<file path="src/rtl/ozixe_cfg_loader_pkg.sv">
// Shared types and constants for the OZIXE configuration frame loader.
// Holds the loader state encoding, the frame constants and the CRC-16 byte step.
package ozixe_cfg_pkg;

    typedef enum logic [2:0] {
        HUNT,
        HDR,
        DATA,
        CRC,
        DONE,
        ERR
    } state_e;

    localparam logic [31:0] SYNC_WORD_DEF = 32'hA5C3_0E1F;
    localparam logic [15:0] CRC_POLY      = 16'h1021;
    localparam logic [15:0] CRC_INIT      = 16'hFFFF;

    localparam logic [1:0] ERR_NONE     = 2'd0;
    localparam logic [1:0] ERR_ADDR_OVF = 2'd1;
    localparam logic [1:0] ERR_CRC      = 2'd2;

    // CRC-16-CCITT, MSB first, one byte folded into the top of the register.
    function automatic logic [15:0] crc16_update(input logic [15:0] crc, input logic [7:0] data);
        logic [15:0] c;
        c = crc ^ {data, 8'h00};
        for (int i = 0; i < 8; i++) begin
            c = c[15] ? ((c << 1) ^ CRC_POLY) : (c << 1);
        end
        return c;
    endfunction

endpackage

</file>
<file path="src/rtl/ozixe_cfg_loader_if.sv">
// Byte-stream input and config-memory write bus of the loader.
// The loader takes the slave view; the stream source / memory side takes the master view.
interface ozixe_cfg_loader_if #(
    parameter int ADDR_W = 16,
    parameter int DATA_W = 32
) ();

    logic [7:0]        s_data;
    logic              s_valid;
    logic              s_ready;
    logic [ADDR_W-1:0] cfg_addr;
    logic [DATA_W-1:0] cfg_wdata;
    logic              cfg_valid;
    logic              cfg_ready;

    modport master (
        output s_data,
        output s_valid,
        input  s_ready,
        input  cfg_addr,
        input  cfg_wdata,
        input  cfg_valid,
        output cfg_ready
    );

    modport slave (
        input  s_data,
        input  s_valid,
        output s_ready,
        output cfg_addr,
        output cfg_wdata,
        output cfg_valid,
        input  cfg_ready
    );

endinterface

</file>
<file path="src/rtl/ozixe_cfg_loader_crc16.sv">
// Combinational CRC-16-CCITT step over one stream byte.
// The running CRC register lives in the loader.
module ozixe_crc16_byte
    import ozixe_cfg_pkg::*;
(
    input  logic [15:0] crc_in,
    input  logic [7:0]  data_in,
    output logic [15:0] crc_out
);

    assign crc_out = crc16_update(crc_in, data_in);

endmodule

</file>
<file path="src/rtl/ozixe_cfg_loader.sv">
// OZIXE configuration frame loader: hunts the sync word, parses the header, packs
// payload bytes into words, writes them to tile config memory and checks the frame CRC.
module ozixe_cfg_loader
    import ozixe_cfg_pkg::*;
#(
    parameter int          CFG_ADDR_W = 16,
    parameter int          CFG_DATA_W = 32,
    parameter logic [31:0] SYNC_WORD  = SYNC_WORD_DEF
) (
    input  logic                clk,
    input  logic                rst_n,
    ozixe_cfg_loader_if.slave   bus,
    input  logic                restart,
    output logic                done,
    output logic                error,
    output logic [1:0]          err_code
);

    localparam logic [32:0] ADDR_LIMIT = 33'd1 << CFG_ADDR_W;

    state_e                  state_q, state_d;
    logic [23:0]             window_q, window_d;
    logic [15:0]             crc_q, crc_d;
    logic [1:0]              byte_cnt_q, byte_cnt_d;
    logic [CFG_ADDR_W-1:0]   addr_q, addr_d;
    logic [15:0]             remaining_q, remaining_d;
    logic [CFG_ADDR_W-1:0]   cfg_addr_q, cfg_addr_d;
    logic [CFG_DATA_W-1:0]   cfg_wdata_q, cfg_wdata_d;
    logic                    cfg_valid_q, cfg_valid_d;
    logic                    done_q, done_d;
    logic                    error_q, error_d;
    logic [1:0]              err_code_q, err_code_d;

    logic                    s_ready;
    logic                    s_fire;
    logic                    cfg_fire;
    logic                    last_pending;
    logic [31:0]             shifted;
    logic [15:0]             crc_next;
    logic [32:0]             hdr_end;
    logic [CFG_ADDR_W-1:0]   addr_inc;

    ozixe_crc16_byte u_crc (
        .crc_in  (crc_q),
        .data_in (bus.s_data),
        .crc_out (crc_next)
    );

    assign shifted      = {window_q, bus.s_data};
    assign s_fire       = bus.s_valid && s_ready;
    assign cfg_fire     = cfg_valid_q && bus.cfg_ready;
    assign last_pending = cfg_valid_q && (remaining_q == 16'd1);
    assign hdr_end      = 33'(shifted[31:16]) + 33'(shifted[15:0]);
    assign addr_inc     = addr_q + CFG_ADDR_W'(1);

    // While the last word is pending, the next byte is a CRC byte, so DATA must
    // not swallow it even during the accepting cycle.
    always_comb begin
        s_ready = 1'b0;
        if (rst_n) begin
            case (state_q)
                HUNT, HDR, CRC: s_ready = 1'b1;
                DATA:           s_ready = !cfg_valid_q || (bus.cfg_ready && !last_pending);
                default:        s_ready = 1'b0;
            endcase
        end
    end

    always_comb begin
        state_d     = state_q;
        window_d    = window_q;
        crc_d       = crc_q;
        byte_cnt_d  = byte_cnt_q;
        addr_d      = addr_q;
        remaining_d = remaining_q;
        cfg_addr_d  = cfg_addr_q;
        cfg_wdata_d = cfg_wdata_q;
        cfg_valid_d = cfg_valid_q;
        done_d      = done_q;
        error_d     = error_q;
        err_code_d  = err_code_q;

        if (cfg_fire) begin
            cfg_valid_d = 1'b0;
            addr_d      = addr_inc;
            remaining_d = remaining_q - 16'd1;
        end

        case (state_q)
            HUNT: begin
                if (s_fire) begin
                    window_d = shifted[23:0];
                    if (shifted == SYNC_WORD) begin
                        state_d    = HDR;
                        crc_d      = CRC_INIT;
                        byte_cnt_d = 2'd0;
                    end
                end
            end

            HDR: begin
                if (s_fire) begin
                    window_d   = shifted[23:0];
                    crc_d      = crc_next;
                    byte_cnt_d = byte_cnt_q + 2'd1;
                    if (byte_cnt_q == 2'd3) begin
                        addr_d      = CFG_ADDR_W'(shifted[31:16]);
                        remaining_d = shifted[15:0];
                        byte_cnt_d  = 2'd0;
                        if (hdr_end > ADDR_LIMIT) begin
                            state_d    = ERR;
                            error_d    = 1'b1;
                            err_code_d = ERR_ADDR_OVF;
                        end else if (shifted[15:0] == 16'd0) begin
                            state_d = CRC;
                        end else begin
                            state_d = DATA;
                        end
                    end
                end
            end

            DATA: begin
                if (s_fire) begin
                    window_d   = shifted[23:0];
                    crc_d      = crc_next;
                    byte_cnt_d = byte_cnt_q + 2'd1;
                    if (byte_cnt_q == 2'd3) begin
                        cfg_valid_d = 1'b1;
                        cfg_wdata_d = CFG_DATA_W'(shifted);
                        cfg_addr_d  = cfg_fire ? addr_inc : addr_q;
                    end
                end
                if (cfg_fire && remaining_q == 16'd1) begin
                    state_d    = CRC;
                    byte_cnt_d = 2'd0;
                end
            end

            CRC: begin
                if (s_fire) begin
                    window_d   = shifted[23:0];
                    byte_cnt_d = byte_cnt_q + 2'd1;
                    if (byte_cnt_q == 2'd1) begin
                        byte_cnt_d = 2'd0;
                        if (shifted[15:0] == crc_q) begin
                            state_d = DONE;
                            done_d  = 1'b1;
                        end else begin
                            state_d    = ERR;
                            error_d    = 1'b1;
                            err_code_d = ERR_CRC;
                        end
                    end
                end
            end

            DONE, ERR: begin
                if (restart) begin
                    state_d    = HUNT;
                    done_d     = 1'b0;
                    error_d    = 1'b0;
                    err_code_d = ERR_NONE;
                    window_d   = '0;
                    crc_d      = CRC_INIT;
                    byte_cnt_d = 2'd0;
                end
            end

            default: state_d = HUNT;
        endcase
    end

    // Reset abandons any frame in flight; memory already written stays as is.
    always_ff @(posedge clk) begin
        if (!rst_n) begin
            state_q     <= HUNT;
            window_q    <= '0;
            crc_q       <= CRC_INIT;
            byte_cnt_q  <= 2'd0;
            addr_q      <= '0;
            remaining_q <= 16'd0;
            cfg_addr_q  <= '0;
            cfg_wdata_q <= '0;
            cfg_valid_q <= 1'b0;
            done_q      <= 1'b0;
            error_q     <= 1'b0;
            err_code_q  <= ERR_NONE;
        end else begin
            state_q     <= state_d;
            window_q    <= window_d;
            crc_q       <= crc_d;
            byte_cnt_q  <= byte_cnt_d;
            addr_q      <= addr_d;
            remaining_q <= remaining_d;
            cfg_addr_q  <= cfg_addr_d;
            cfg_wdata_q <= cfg_wdata_d;
            cfg_valid_q <= cfg_valid_d;
            done_q      <= done_d;
            error_q     <= error_d;
            err_code_q  <= err_code_d;
        end
    end

    assign bus.s_ready   = s_ready;
    assign bus.cfg_addr  = cfg_addr_q;
    assign bus.cfg_wdata = cfg_wdata_q;
    assign bus.cfg_valid = cfg_valid_q;
    assign done          = done_q;
    assign error         = error_q;
    assign err_code      = err_code_q;

endmodule
</file>
<file path="src/flat_wrapper.sv">
// flat-port wrapper written by rule: the top's interface ports become plain ports
module ozixe_cfg_loader_flat import ozixe_cfg_pkg::*;
#(
    parameter int          CFG_ADDR_W = 16,
    parameter int          CFG_DATA_W = 32,
    parameter logic [31:0] SYNC_WORD  = SYNC_WORD_DEF
)
  (clk, rst_n, restart, done, error, err_code, bus_s_data, bus_s_valid, bus_s_ready, bus_cfg_addr, bus_cfg_wdata, bus_cfg_valid, bus_cfg_ready);
  ozixe_cfg_loader_if bus_i ();
  input  logic clk;
  input  logic rst_n;
  input  logic restart;
  output logic done;
  output logic error;
  output logic [1:0] err_code;
  input wire logic [$bits(bus_i.s_data)-1:0] bus_s_data;
  input wire logic [$bits(bus_i.s_valid)-1:0] bus_s_valid;
  output wire logic [$bits(bus_i.s_ready)-1:0] bus_s_ready;
  output wire logic [$bits(bus_i.cfg_addr)-1:0] bus_cfg_addr;
  output wire logic [$bits(bus_i.cfg_wdata)-1:0] bus_cfg_wdata;
  output wire logic [$bits(bus_i.cfg_valid)-1:0] bus_cfg_valid;
  input wire logic [$bits(bus_i.cfg_ready)-1:0] bus_cfg_ready;
  assign bus_i.s_data = bus_s_data;
  assign bus_i.s_valid = bus_s_valid;
  assign bus_s_ready = bus_i.s_ready;
  assign bus_cfg_addr = bus_i.cfg_addr;
  assign bus_cfg_wdata = bus_i.cfg_wdata;
  assign bus_cfg_valid = bus_i.cfg_valid;
  assign bus_i.cfg_ready = bus_cfg_ready;
  ozixe_cfg_loader #(.CFG_ADDR_W(CFG_ADDR_W), .CFG_DATA_W(CFG_DATA_W), .SYNC_WORD(SYNC_WORD)) u_core (.clk(clk), .rst_n(rst_n), .bus(bus_i), .restart(restart), .done(done), .error(error), .err_code(err_code));
endmodule
</file>
<file path="config.mk">
export PLATFORM = ihp-sg13g2
export DESIGN_NAME = ozixe_cfg_loader_flat
export DESIGN_NICKNAME = d
export VERILOG_FILES = /design/src/rtl/ozixe_cfg_loader_pkg.sv /design/src/rtl/ozixe_cfg_loader_if.sv /design/src/rtl/ozixe_cfg_loader_crc16.sv /design/src/rtl/ozixe_cfg_loader.sv /design/src/flat_wrapper.sv
export SDC_FILE = /design/constraint.sdc
export NUM_CORES = 1
export LEC_CHECK = 0
export ABC_AREA = 1
export BUFFER_PORTS_ARGS = -buffer_cell sg13g2_buf_2
export CELL_PAD_IN_SITES_DETAIL_PLACEMENT = 1
export CELL_PAD_IN_SITES_GLOBAL_PLACEMENT = 2
export CORE_MARGIN = 18
export CORE_UTILIZATION = 35
export CTS_CLUSTER_DIAMETER = 40
export DETAILED_ROUTE_END_ITERATION = 10
export PLACE_DENSITY = 0.81
export SYNTH_ARGS = -nofsm -noshare
export SYNTH_HDL_FRONTEND = slang
export SYNTH_SLANG_ARGS = --single-unit
export TNS_END_PERCENT = 1
</file>
<file path="constraint.sdc">
create_clock -name clk -period 1.78 [get_ports clk]
set_clock_uncertainty 0.05 [all_clocks]
set_input_delay 0.089 -clock clk [delete_from_list [all_inputs] [get_ports clk]]
set_output_delay 0.089 -clock clk [all_outputs]
set_load 0.005 [all_outputs]
</file>
==> results.sh, run 1 <==
export IMPL_final_common_cell="buf_1"
export IMPL_grt_max_degree=17
export IMPL_leakage_nw=1130
export IMPL_via_per_inst=5.35
export IMPL_firstDrtPassIters=4
export IMPL_setup_viol=42
export IMPL_required_ps=1980
export IMPL_arrival_ps=2350
export IMPL_area_growth_pct=38.1
export IMPL_die_h_um=229
export IMPL_final_period_utilization=1.21
export IMPL_start_util=0.359
export IMPL_wl_per_cell_um=24.8
export IMPL_dpl_cell_count=1237
export IMPL_tightestPinTransition_ps=282
export IMPL_drt_iter0_drc=329
export IMPL_via_count=6985
export IMPL_syn_area_sq_um=13000
export IMPL_ant_nets=0
export IMPL_hpwlAfterDp_mm=25.3
export IMPL_yosys_warnings=1
export IMPL_avgSynthCellArea_sq_um=14.9
export IMPL_worstSkewPairLatency_ps=380
export IMPL_n_antenna_cell=0
export IMPL_status="finished with violations"
export IMPL_pre_cts_ws_ps=-370
export IMPL_grt_pass1_wl_mm=50.7
export IMPL_drv_fanout=1
export IMPL_globalRouteTotalUtil=0.0842
export IMPL_clock_path_buffers=3
export IMPL_fp_row_count=50
export IMPL_core_sq_um=36400
export IMPL_place_congestion=0.469
export IMPL_drt_wl_total_mm=32.4
export IMPL_seqCellArea_sq_um=6380
export IMPL_io_buffers=66
export IMPL_final_hold_viol_count=0
export IMPL_grt_pass1_vias=7520
export IMPL_multiInputGateArea_sq_um=5720
export IMPL_dieArea_sq_um=52500
export IMPL_htreeDepth=5
export IMPL_startpoint_type="flop"
export IMPL_tns_ps=-4170
export IMPL_root_buffer="buf_8"
export IMPL_cp_max_fo=2
export IMPL_critPathKind="flop to flop"
export IMPL_rsz0062_at_grt="true"
export IMPL_maxSlewViolCount=0
export IMPL_finalNetCount=1317
export IMPL_fmax_mhz=465
export IMPL_r2r_start="u_core.window_q[8]"
export IMPL_end_kind="flop"
export IMPL_violations="fanout limit, setup timing"
export IMPL_ys_types=35
export IMPL_period_needed_ps=2150
export IMPL_synth_seq_area_share=0.488
export IMPL_dieWidth_um=229
export IMPL_worst_slack_ps=-370
export IMPL_worstSetupStartpoint="u_core.window_q[8]"
export IMPL_num_fill_cells=2590
export IMPL_cap_violations=0
export IMPL_ys_seq_elements=130
export IMPL_cts_buffers=49
export IMPL_fin_cells=1305
export IMPL_p_per_area_nw_per_um2=444
export IMPL_final_layout_size_suffix_gt1_frac=0.185
export IMPL_min_from="bus_s_data[1]"
export IMPL_drc=0
export IMPL_num_tap_cells=0
export IMPL_layout_common_cells="buf_1, tiehi, dfrbpq_1, a21oi_1, o21ai_1"
export IMPL_slew_headroom=0.888
export IMPL_vdd_ir_drop_max_mv=47.8
export IMPL_total_power_mw=8.00
export IMPL_clkTransAtPathRegs_ps=20
export IMPL_antenna_found_initial=0
export IMPL_io_pins=67
export IMPL_hold_class="input pin to flop"
export IMPL_netlist_instances=876
export IMPL_cts_sinks=130
export IMPL_overflow=0
export IMPL_tritoncts="built"
-- layer usage --
layer	track usage	part of all wire	wire, um
Metal4	0	0.023	737
Metal2	0.212	0.55	17700
Metal5	0	0.0019	62
Metal3	0.133	0.43	13900
-- timing repair --
item | 4_1_cts | 5_1_grt
setup buffers | 8 | 1
hold endpoints to repair | 7 | 0
hold buffers | 7 | 0
pin swaps | 4 | 4
gates resized for setup | 23 | 45
setup endpoints to repair | 107 | 123
-- cell usage after synthesis --
library cell	count	area [sq um]
a21o_1	1	12.7
a21oi_1	117	1060
a21oi_2	1	14.5
a221oi_1	3	43.5
a22oi_1	29	315
and2_1	4	36.3
and3_1	2	25.4
buf_1	39	283
buf_16	1	45.4
buf_2	7	63.5
buf_4	4	58.1
buf_8	4	94.3
dfrbpq_1	130	6370
dlygate4sd2_1	1	14.5
inv_1	97	528
inv_2	2	14.5
inv_4	1	10.9
nand2_1	106	769
nand2_2	17	185
nand2b_1	11	99.8
nand3_1	18	163
nand3b_1	1	12.7
nand4_1	10	109
nor2_1	58	421
nor2_2	2	21.8
nor2b_1	11	99.8
nor2b_2	3	38.1
nor3_1	10	90.7
nor4_1	12	131
o21ai_1	109	989
or2_1	1	9.07
or2_2	1	10.9
tiehi	1	7.26
xnor2_1	39	566
xor2_1	23	334
-- metrics by stage --
| step | hold slack (ps) | cell area [sq um] | utilization |
|---|---|---|---|
| after floorplan | 179 | 14000 | - |
| after global placement | 229 | 16000 | 0.439 |
| after detailed placement | 230 | 16000 | 0.439 |
| after CTS | 23.0 | 17800 | 0.489 |
| after global routing | 56.8 | 18000 | 0.495 |
| final | 47.2 | 18000 | 0.495 |
-- sequential cells by signal, indices dropped and copies added (netlist names) --
register              flops
u_core.error              1
u_core.crc_q             16
u_core.byte_cnt_q         2
u_core.err_code           2
u_core.remaining_q       16
u_core.state_q            3
u_core.done               1
u_core.bus.cfg_addr      16
u_core.addr_q            16
u_core.bus.cfg_valid      1
u_core.window_q          24
u_core.bus.cfg_wdata     32
-- logic make-up after synthesis --
kind of cell / share of synthesized area
AO/OA/AOI/OAI: 0.187
flip-flops: 0.488
XOR/XNOR: 0.0690
buffers and inverters: 0.0853
AND/OR/NAND/NOR: 0.170
other: 0.000556
-- layout make-up --
type                    instances  area share
tie cells                     130      0.0524
inverters                     100      0.0309
clock buffers                  50      0.0839
flip-flops and latches        130       0.354
clock inverters                 2    0.000604
repair buffers                304       0.161
multi-input cells             589       0.317
-- report_power, final --
group | switching, mW | internal [mW]
clock network | 1.11 | 2.67
logic | 0.195 | 0.0957
registers | 0.00678 | 3.92
-- worst max-delay path: stages (launching register included) --
cell and delay, ps:
dfrbpq_2 180, nand2_2 50, o21ai_1 140, nand2_2 100, nand3_1 50, nand3_1 120
nand2_2 60, nand3_1 120, nand2_2 60, nand3_1 120, nand2_2 60, nand3_1 110
nand2_2 50, nand3_1 110, nand2_2 60, nand3_1 120, a22oi_1 140, buf_1 100
nand3_1 100, buf_1 100, a21oi_1 60
-- worst paths after layout --
path | endpoint | cells after the start | slack [ps]
worst max register to register | u_core.state_q[2] | 20 | -370
worst min register to register | u_core.bus.cfg_addr[4] | 2 | 230
worst max-delay path | u_core.state_q[2] | 20 | -370
worst min-delay path | u_core.window_q[1] | 4 | 50
Note: power is estimated with default switching activity, not from simulation.
==> run 2: changes to the inputs <==
--- a/config.mk
+++ b/config.mk
@@ -7,13 +7,14 @@
 export LEC_CHECK = 0
 export ABC_AREA = 1
 export BUFFER_PORTS_ARGS = -buffer_cell sg13g2_buf_2
+export CAP_MARGIN = 25
 export CELL_PAD_IN_SITES_DETAIL_PLACEMENT = 1
 export CELL_PAD_IN_SITES_GLOBAL_PLACEMENT = 2
 export CORE_MARGIN = 18
-export CORE_UTILIZATION = 35
+export CORE_UTILIZATION = 39
 export CTS_CLUSTER_DIAMETER = 40
 export DETAILED_ROUTE_END_ITERATION = 10
-export PLACE_DENSITY = 0.81
+export PLACE_DENSITY = 0.86
 export SYNTH_ARGS = -nofsm -noshare
 export SYNTH_HDL_FRONTEND = slang
 export SYNTH_SLANG_ARGS = --single-unit
==> constraint.sdc (replaced) <==
create_clock -name clk -period 2.2 [get_ports clk]
set_clock_uncertainty 0.05 [all_clocks]
set_input_delay 0.11 -clock clk [delete_from_list [all_inputs] [get_ports clk]]
set_output_delay 0.11 -clock clk [all_outputs]
set_load 0.005 [all_outputs]
==> run 2 against run 1 <==
Effect of this change:
- the run ends with fanout limit unresolved
- clock power down 20%
- final area decreased by 7.2%
- power fell by 20%
- via count fell by 7.6%
- wire length is 6.3% lower
- register-to-register slack improved by 410 ps
- critical path type unchanged
- critical endpoint is now u_core.err_code[0]
- largest power group unchanged
==> results.sh, run 2 (synthesis gave the netlist of run 1 again) <==
export IMPL_final_hold_viol_count=0
export IMPL_total_power_mw=6.43
export IMPL_via_count=6453
export IMPL_critPathMaxStageDelay_ps=190
export IMPL_start_util=0.394
export IMPL_root_buffer="buf_8"
export IMPL_globalRouteTotalUtil=0.0851
export IMPL_fp_row_count=48
export IMPL_cp_max_fo=4
export IMPL_critPathSlowestCell="dfrbpq_1"
export IMPL_drt_iter0_drc=258
export IMPL_rsz0062_at_grt="true"
export IMPL_rrSetupSlack_ps=30
export IMPL_violations="fanout limit"
export IMPL_dpl_cell_count=1107
export IMPL_hold_class="input pin to flop"
export IMPL_slew_headroom=0.877
export IMPL_required_ps=2400
export IMPL_path_cells="nand2_2 > o21ai_1 > nand2_2 > nand3_1 > nand3_1 > nand2_2 > nand3_1 > nand2_2 > nand3_1 > nand2_2 > nand3_1 > nand2_2 > nand3_1 > nand2_2 > nand3_1 > a22oi_1 > nand2_2 > nand2_2 > nand2_2 > nand2_2 > nand2_2 > nor2_2"
export IMPL_setup_viol=0
export IMPL_sequentialPowerShare=0.495
export IMPL_finalNetCount=1185
export IMPL_antenna_found_initial=0
export IMPL_drt_wl_total_mm=30.4
export IMPL_critPathKind="flop to flop"
export IMPL_holdPathEnd="u_core.remaining_q[0]"
export IMPL_rr_worst_depth=22
export IMPL_htreeDepth=5
export IMPL_largest_reg_flops=32
export IMPL_final_period_utilization=0.984
export IMPL_fin_cells=1172
export IMPL_clockPowerShare=0.473
export IMPL_final_common_cell="tiehi"
export IMPL_io_pins=67
export IMPL_tritoncts="built"
export IMPL_r2r_start="u_core.window_q[8]"
export IMPL_cp_common_cell="nand2_2"
export IMPL_dieArea_sq_um=47900
export IMPL_grt_pass1_vias=6976
export IMPL_cts_sinks=130
export IMPL_whs_path_depth=4
export IMPL_r2r_end="u_core.err_code[0]"
export IMPL_dpl_instance_area_sq_um=15000
export IMPL_p_sw_mw=1.04
export IMPL_leakage_nw=1000
export IMPL_drv_fanout=1
export IMPL_final_layout_size_suffix_gt1_frac=0.172
export IMPL_internal_power_mw=5.39
export IMPL_ant_nets=0
export IMPL_grt_max_degree=17
export IMPL_period_needed_ps=2170
export IMPL_wl_per_cell_um=25.9
export IMPL_overflow=0
export IMPL_dieWidth_um=219
export IMPL_worstSkewPairLatency_ps=380
export IMPL_arrival_ps=2370
export IMPL_firstDrtPassIters=4
export IMPL_vdd_ir_drop_max_mv=8.26
export IMPL_hpwlAfterDp_mm=23.4
export IMPL_num_fill_cells=2340
export IMPL_clkTransAtPathRegs_ps=30
export IMPL_swShare=0.162
export IMPL_fmax_mhz=462
export IMPL_clock_path_buffers=3
export IMPL_final_area_sq_um=16700
export IMPL_pwr_share_comb=0.032
export IMPL_area_growth_pct=28.1
export IMPL_place_congestion=0.487
export IMPL_n_antenna_cell=0
export IMPL_drc=0
export IMPL_via_per_inst=5.51
export IMPL_maxSlewViolCount=0
export IMPL_io_buffers=66
export IMPL_cap_violations=0
export IMPL_end_kind="flop"
export IMPL_status="finished with violations"
export IMPL_layout_common_cells="tiehi, dfrbpq_1, a21oi_1, o21ai_1, inv_1"
export IMPL_num_tap_cells=0
export IMPL_core_sq_um=33100
export IMPL_die_h_um=219
export IMPL_tightestPinTransition_ps=307
export IMPL_cts_buffers=49
export IMPL_min_from="bus_s_data[0]"
export IMPL_grt_pass1_wl_mm=47.1
export IMPL_p_per_area_nw_per_um2=385
export IMPL_startpoint_type="flop"
-- run 2: cell types whose count changed in the layout (fill, tap and decap cells not counted), moves of 3 or more --
cell,previous run,this run
a21oi_2,8,3
nor2_2,7,4
buf_2,88,78
nor2_1,53,56
a21oi_1,110,115
buf_1,174,65
buf_8,53,41
-- run 2: power groups by stage --
stage | combinational, mW | clock [mW] | sequential [mW]
2_1_floorplan | 0.141 | 0 | 3.20
3_3_place_gp | 0.192 | 0 | 3.21
3_5_place_dp | 0.192 | 0 | 3.21
4_1_cts | 0.199 | 3.08 | 3.18
5_1_grt | 0.233 | 3.21 | 3.18
6_report | 0.206 | 3.04 | 3.18
-- run 2: worst max-delay path: cells and delay by family (launching register included) --
family	cells	cell delay [ps]
and+or+nand+nor	20	1520
AOI/OAI and AO/OA	2	300
DFF	1	190
-- run 2: worst max path at each step --
stage                                    start                       to  slack [ps]  cells after the start
after floorplan           u_core.bus.cfg_valid  u_core.bus.cfg_addr[15]         260                     20
after global placement    u_core.bus.cfg_valid  u_core.bus.cfg_addr[15]         100                     20
after detailed placement  u_core.bus.cfg_valid  u_core.bus.cfg_addr[15]         -20                     20
after CTS                 u_core.bus.cfg_valid  u_core.bus.cfg_addr[15]          20                     20
after global routing       u_core.window_q[10]       u_core.err_code[1]        -130                     21
final                       u_core.window_q[8]       u_core.err_code[0]          30                     22
-- run 2: per-layer routing --
metal | GRT usage | wire length [um] | up-vias
Metal1 | - | - | 3470
Metal4 | 0.00147 | 595 | 0
Metal2 | 0.211 | 16600 | 2913
Metal5 | 0 | 0 | -
Metal3 | 0.136 | 13200 | 70
-- run 2: final cells by class --
type                    count  area (sq um)  area share
repair buffers            172          1680       0.101
clock inverters             2          10.9    0.000651
flip-flops and latches    130          6370       0.381
multi-input cells         589          5650       0.338
inverters                 100           553      0.0331
tie cells                 130           943      0.0564
clock buffers              49          1500      0.0900
-- run 2: stage by stage --
stage,hold WS [ps],setup TNS [ps],setup WS (ps),utilization
finish,77.6,0,34.7,0.505
global route,33.8,-509,-126,0.505
CTS,55.7,0,16.8,0.500
detailed placement,231,-30.4,-19.9,0.452
global placement,226,0,102,0.452
floorplan,200,0,263,-
-- run 2: repair_timing --
item | in CTS | in global routing
endpoints found under the setup margin | 4 | 56
setup buffers | 0 | 9
hold endpoints to repair | 8 | 0
hold buffers | 5 | 0
resized for setup | 3 | 22
pin swaps | 0 | 13
==> run 3: changes to the inputs <==
--- a/config.mk
+++ b/config.mk
@@ -10,6 +10,7 @@
 export CAP_MARGIN = 25
 export CELL_PAD_IN_SITES_DETAIL_PLACEMENT = 1
 export CELL_PAD_IN_SITES_GLOBAL_PLACEMENT = 2
+export CORE_ASPECT_RATIO = 0.75
 export CORE_MARGIN = 18
 export CORE_UTILIZATION = 39
 export CTS_CLUSTER_DIAMETER = 40
==> run 3 against run 2 <==
Effect of this change:
- the run ends with hold timing, fanout limit unresolved
- sequential power about the same
- final area up 0.67%
- wire length up 7.2%
- critical path depth up 3
- fmax down 1.4%
- die area up 0.28%
- worst setup slack worse by 30 ps
- combinational power up 4%
- critical path type unchanged
- critical endpoint unchanged
==> results.sh, run 3 (synthesis gave the netlist of run 1 again) <==
export IMPL_final_layout_size_suffix_gt1_frac=0.163
export IMPL_final_area_sq_um=16800
export IMPL_firstDrtPassIters=4
export IMPL_holdWs_ps=-2.53
export IMPL_overflow=0
export IMPL_final_common_cell="tiehi"
export IMPL_worst_slack_ps=4.22
export IMPL_post_route_util=0.515
export IMPL_multiInputGateArea_sq_um=5620
export IMPL_required_ps=2400
export IMPL_leakage_nw=972
export IMPL_pre_cts_ws_ps=-0.0304
export IMPL_cp_max_fo=4
export IMPL_hpwlAfterDp_mm=25.5
export IMPL_arrival_ps=2400
export IMPL_seqCellArea_sq_um=6370
export IMPL_violations="hold timing, fanout limit"
export IMPL_total_power_mw=6.45
export IMPL_tritoncts="built"
export IMPL_setup_viol=0
export IMPL_globalRouteTotalUtil=0.0897
export IMPL_wl_per_cell_um=27.4
export IMPL_num_tap_cells=0
export IMPL_start_util=0.400
export IMPL_final_hold_viol_count=1
export IMPL_rsz0062_at_grt="true"
export IMPL_fp_row_count=41
export IMPL_worst_path_buf_inv=0
export IMPL_grt_pass1_wl_mm=49.7
export IMPL_dpl_instance_area_sq_um=15100
export IMPL_worst_path_dominant_cell_family="simple AND/OR/NAND/NOR gates"
export IMPL_finalNetCount=1200
export IMPL_clock_path_buffers=3
export IMPL_wl_metal3_mm=15.3
export IMPL_die_h_um=194
export IMPL_cap_violations=0
export IMPL_cts_sinks=130
export IMPL_wl_metal4_um=435
export IMPL_num_fill_cells=2307
export IMPL_via_count=6691
export IMPL_cts_buffers=49
export IMPL_critPathMaxStageDelay_ps=190
export IMPL_root_buffer="buf_8"
export IMPL_critPathSlowestCell="dfrbpq_1"
export IMPL_drt_iter0_drc=273
export IMPL_n_antenna_cell=0
export IMPL_hold_class="input pin to flop"
export IMPL_largest_reg_flops=32
export IMPL_drc=0
export IMPL_fmax_mhz=455
export IMPL_worstSkewPairLatency_ps=370
export IMPL_wl_metal2_mm=16.7
export IMPL_status="finished with violations"
export IMPL_grt_pass1_vias=7103
export IMPL_dieArea_sq_um=48100
export IMPL_layout_common_cells="tiehi, dfrbpq_1, a21oi_1, o21ai_1"
export IMPL_area_growth_pct=29.0
export IMPL_critPathKind="flop to flop"
export IMPL_via_per_inst=5.64
export IMPL_startpoint_type="flop"
export IMPL_vdd_ir_drop_max_mv=6.30
export IMPL_final_period_utilization=0.998
export IMPL_end_kind="flop"
export IMPL_cp_common_cell="nand2_2"
export IMPL_dieWidth_um=247
export IMPL_io_buffers=66
export IMPL_core_sq_um=32700
export IMPL_period_needed_ps=2200
export IMPL_ant_nets=0
export IMPL_clkTransAtPathRegs_ps=30
export IMPL_drt_wl_total_mm=32.6
export IMPL_place_congestion=0.462
export IMPL_slew_headroom=0.889
export IMPL_drv_fanout=1
export IMPL_grt_max_degree=17
export IMPL_antenna_found_initial=0
export IMPL_io_pins=67
export IMPL_p_per_area_nw_per_um2=383
export IMPL_htreeDepth=5
export IMPL_tightestPinTransition_ps=278
export IMPL_maxSlewViolCount=0
-- run 3: cell types whose count changed in the layout (fill, tap and decap cells not counted), moves of 2 or more --
cell	delta
buf_1	+16
nand2_1	+4
nand2_2	-4
a21oi_1	+2
a21oi_2	-2
-- run 3: power by group --
group,switching [mW],internal (mW)
logic,0.155,0.0599
registers,0.00667,3.17
clock network,0.902,2.15
total,1.06,5.39
-- run 3: layout make-up --
type                            count  share of cell area
Sequential cell                   130               0.379
Multi-Input combinational cell    589               0.334
Timing Repair Buffer              187               0.108
Clock buffer                       49              0.0894
Tie cell                          130              0.0561
Inverter                          100              0.0330
Clock inverter                      2            0.000647
-- run 3: what timing repair did --
item / 4_1_cts / 5_1_grt
gates resized for setup: 1 / 16
pin swaps: 0 / 7
setup buffers: 0 / 6
setup endpoints to repair: 1 / 64
endpoints found under the hold margin: 8 / 0
hold buffers: 5 / 0
-- run 3: worst paths after layout --
path | start | to | slack, ps | depth (start not counted)
setup / recovery | u_core.window_q[9] | u_core.err_code[0] | 4 | 25
hold / removal | bus_s_data[6] | u_core.bus.cfg_wdata[6] | -3 | 3
setup reg to reg | u_core.window_q[9] | u_core.err_code[0] | 4 | 25
hold reg to reg | u_core.bus.cfg_wdata[3] | u_core.bus.cfg_wdata[3] | 230 | 2
-- run 3: metal layers --
metal,vias up,track usage,share of wire
Metal1,3514,-,-
Metal2,3089,0.207,0.51
Metal3,86,0.155,0.47
Metal4,2,0.000540,0.013
Metal5,-,0.000787,0.0025
-- run 3: worst reg2reg max path: stages (launching register included) --
cell	delay, ps
dfrbpq_1	190
nor2_1	60
o21ai_1	160
nand2_2	80
nand2_1	70
nand2_2	50
nand2_1	50
nand3_1	110
nand2_2	60
nand3_1	110
nand2_2	70
nand3_1	100
nand2_2	60
nand2_1	60
nand2b_1	60
nand3b_1	120
nand2_1	60
nand2_1	60
xnor2_1	110
nand2_2	60
nand2_2	60
nand2_2	60
nand2_2	90
nand2_2	50
nand2_2	50
nor2_2	40
-- run 3: stage by stage --
stage          cells  TNS [ps]
2_1_floorplan   1005         0
3_3_place_gp    1125         0
3_5_place_dp    1125   -0.0304
4_1_cts         1181         0
5_1_grt         1187      -539
6_report        1187         0
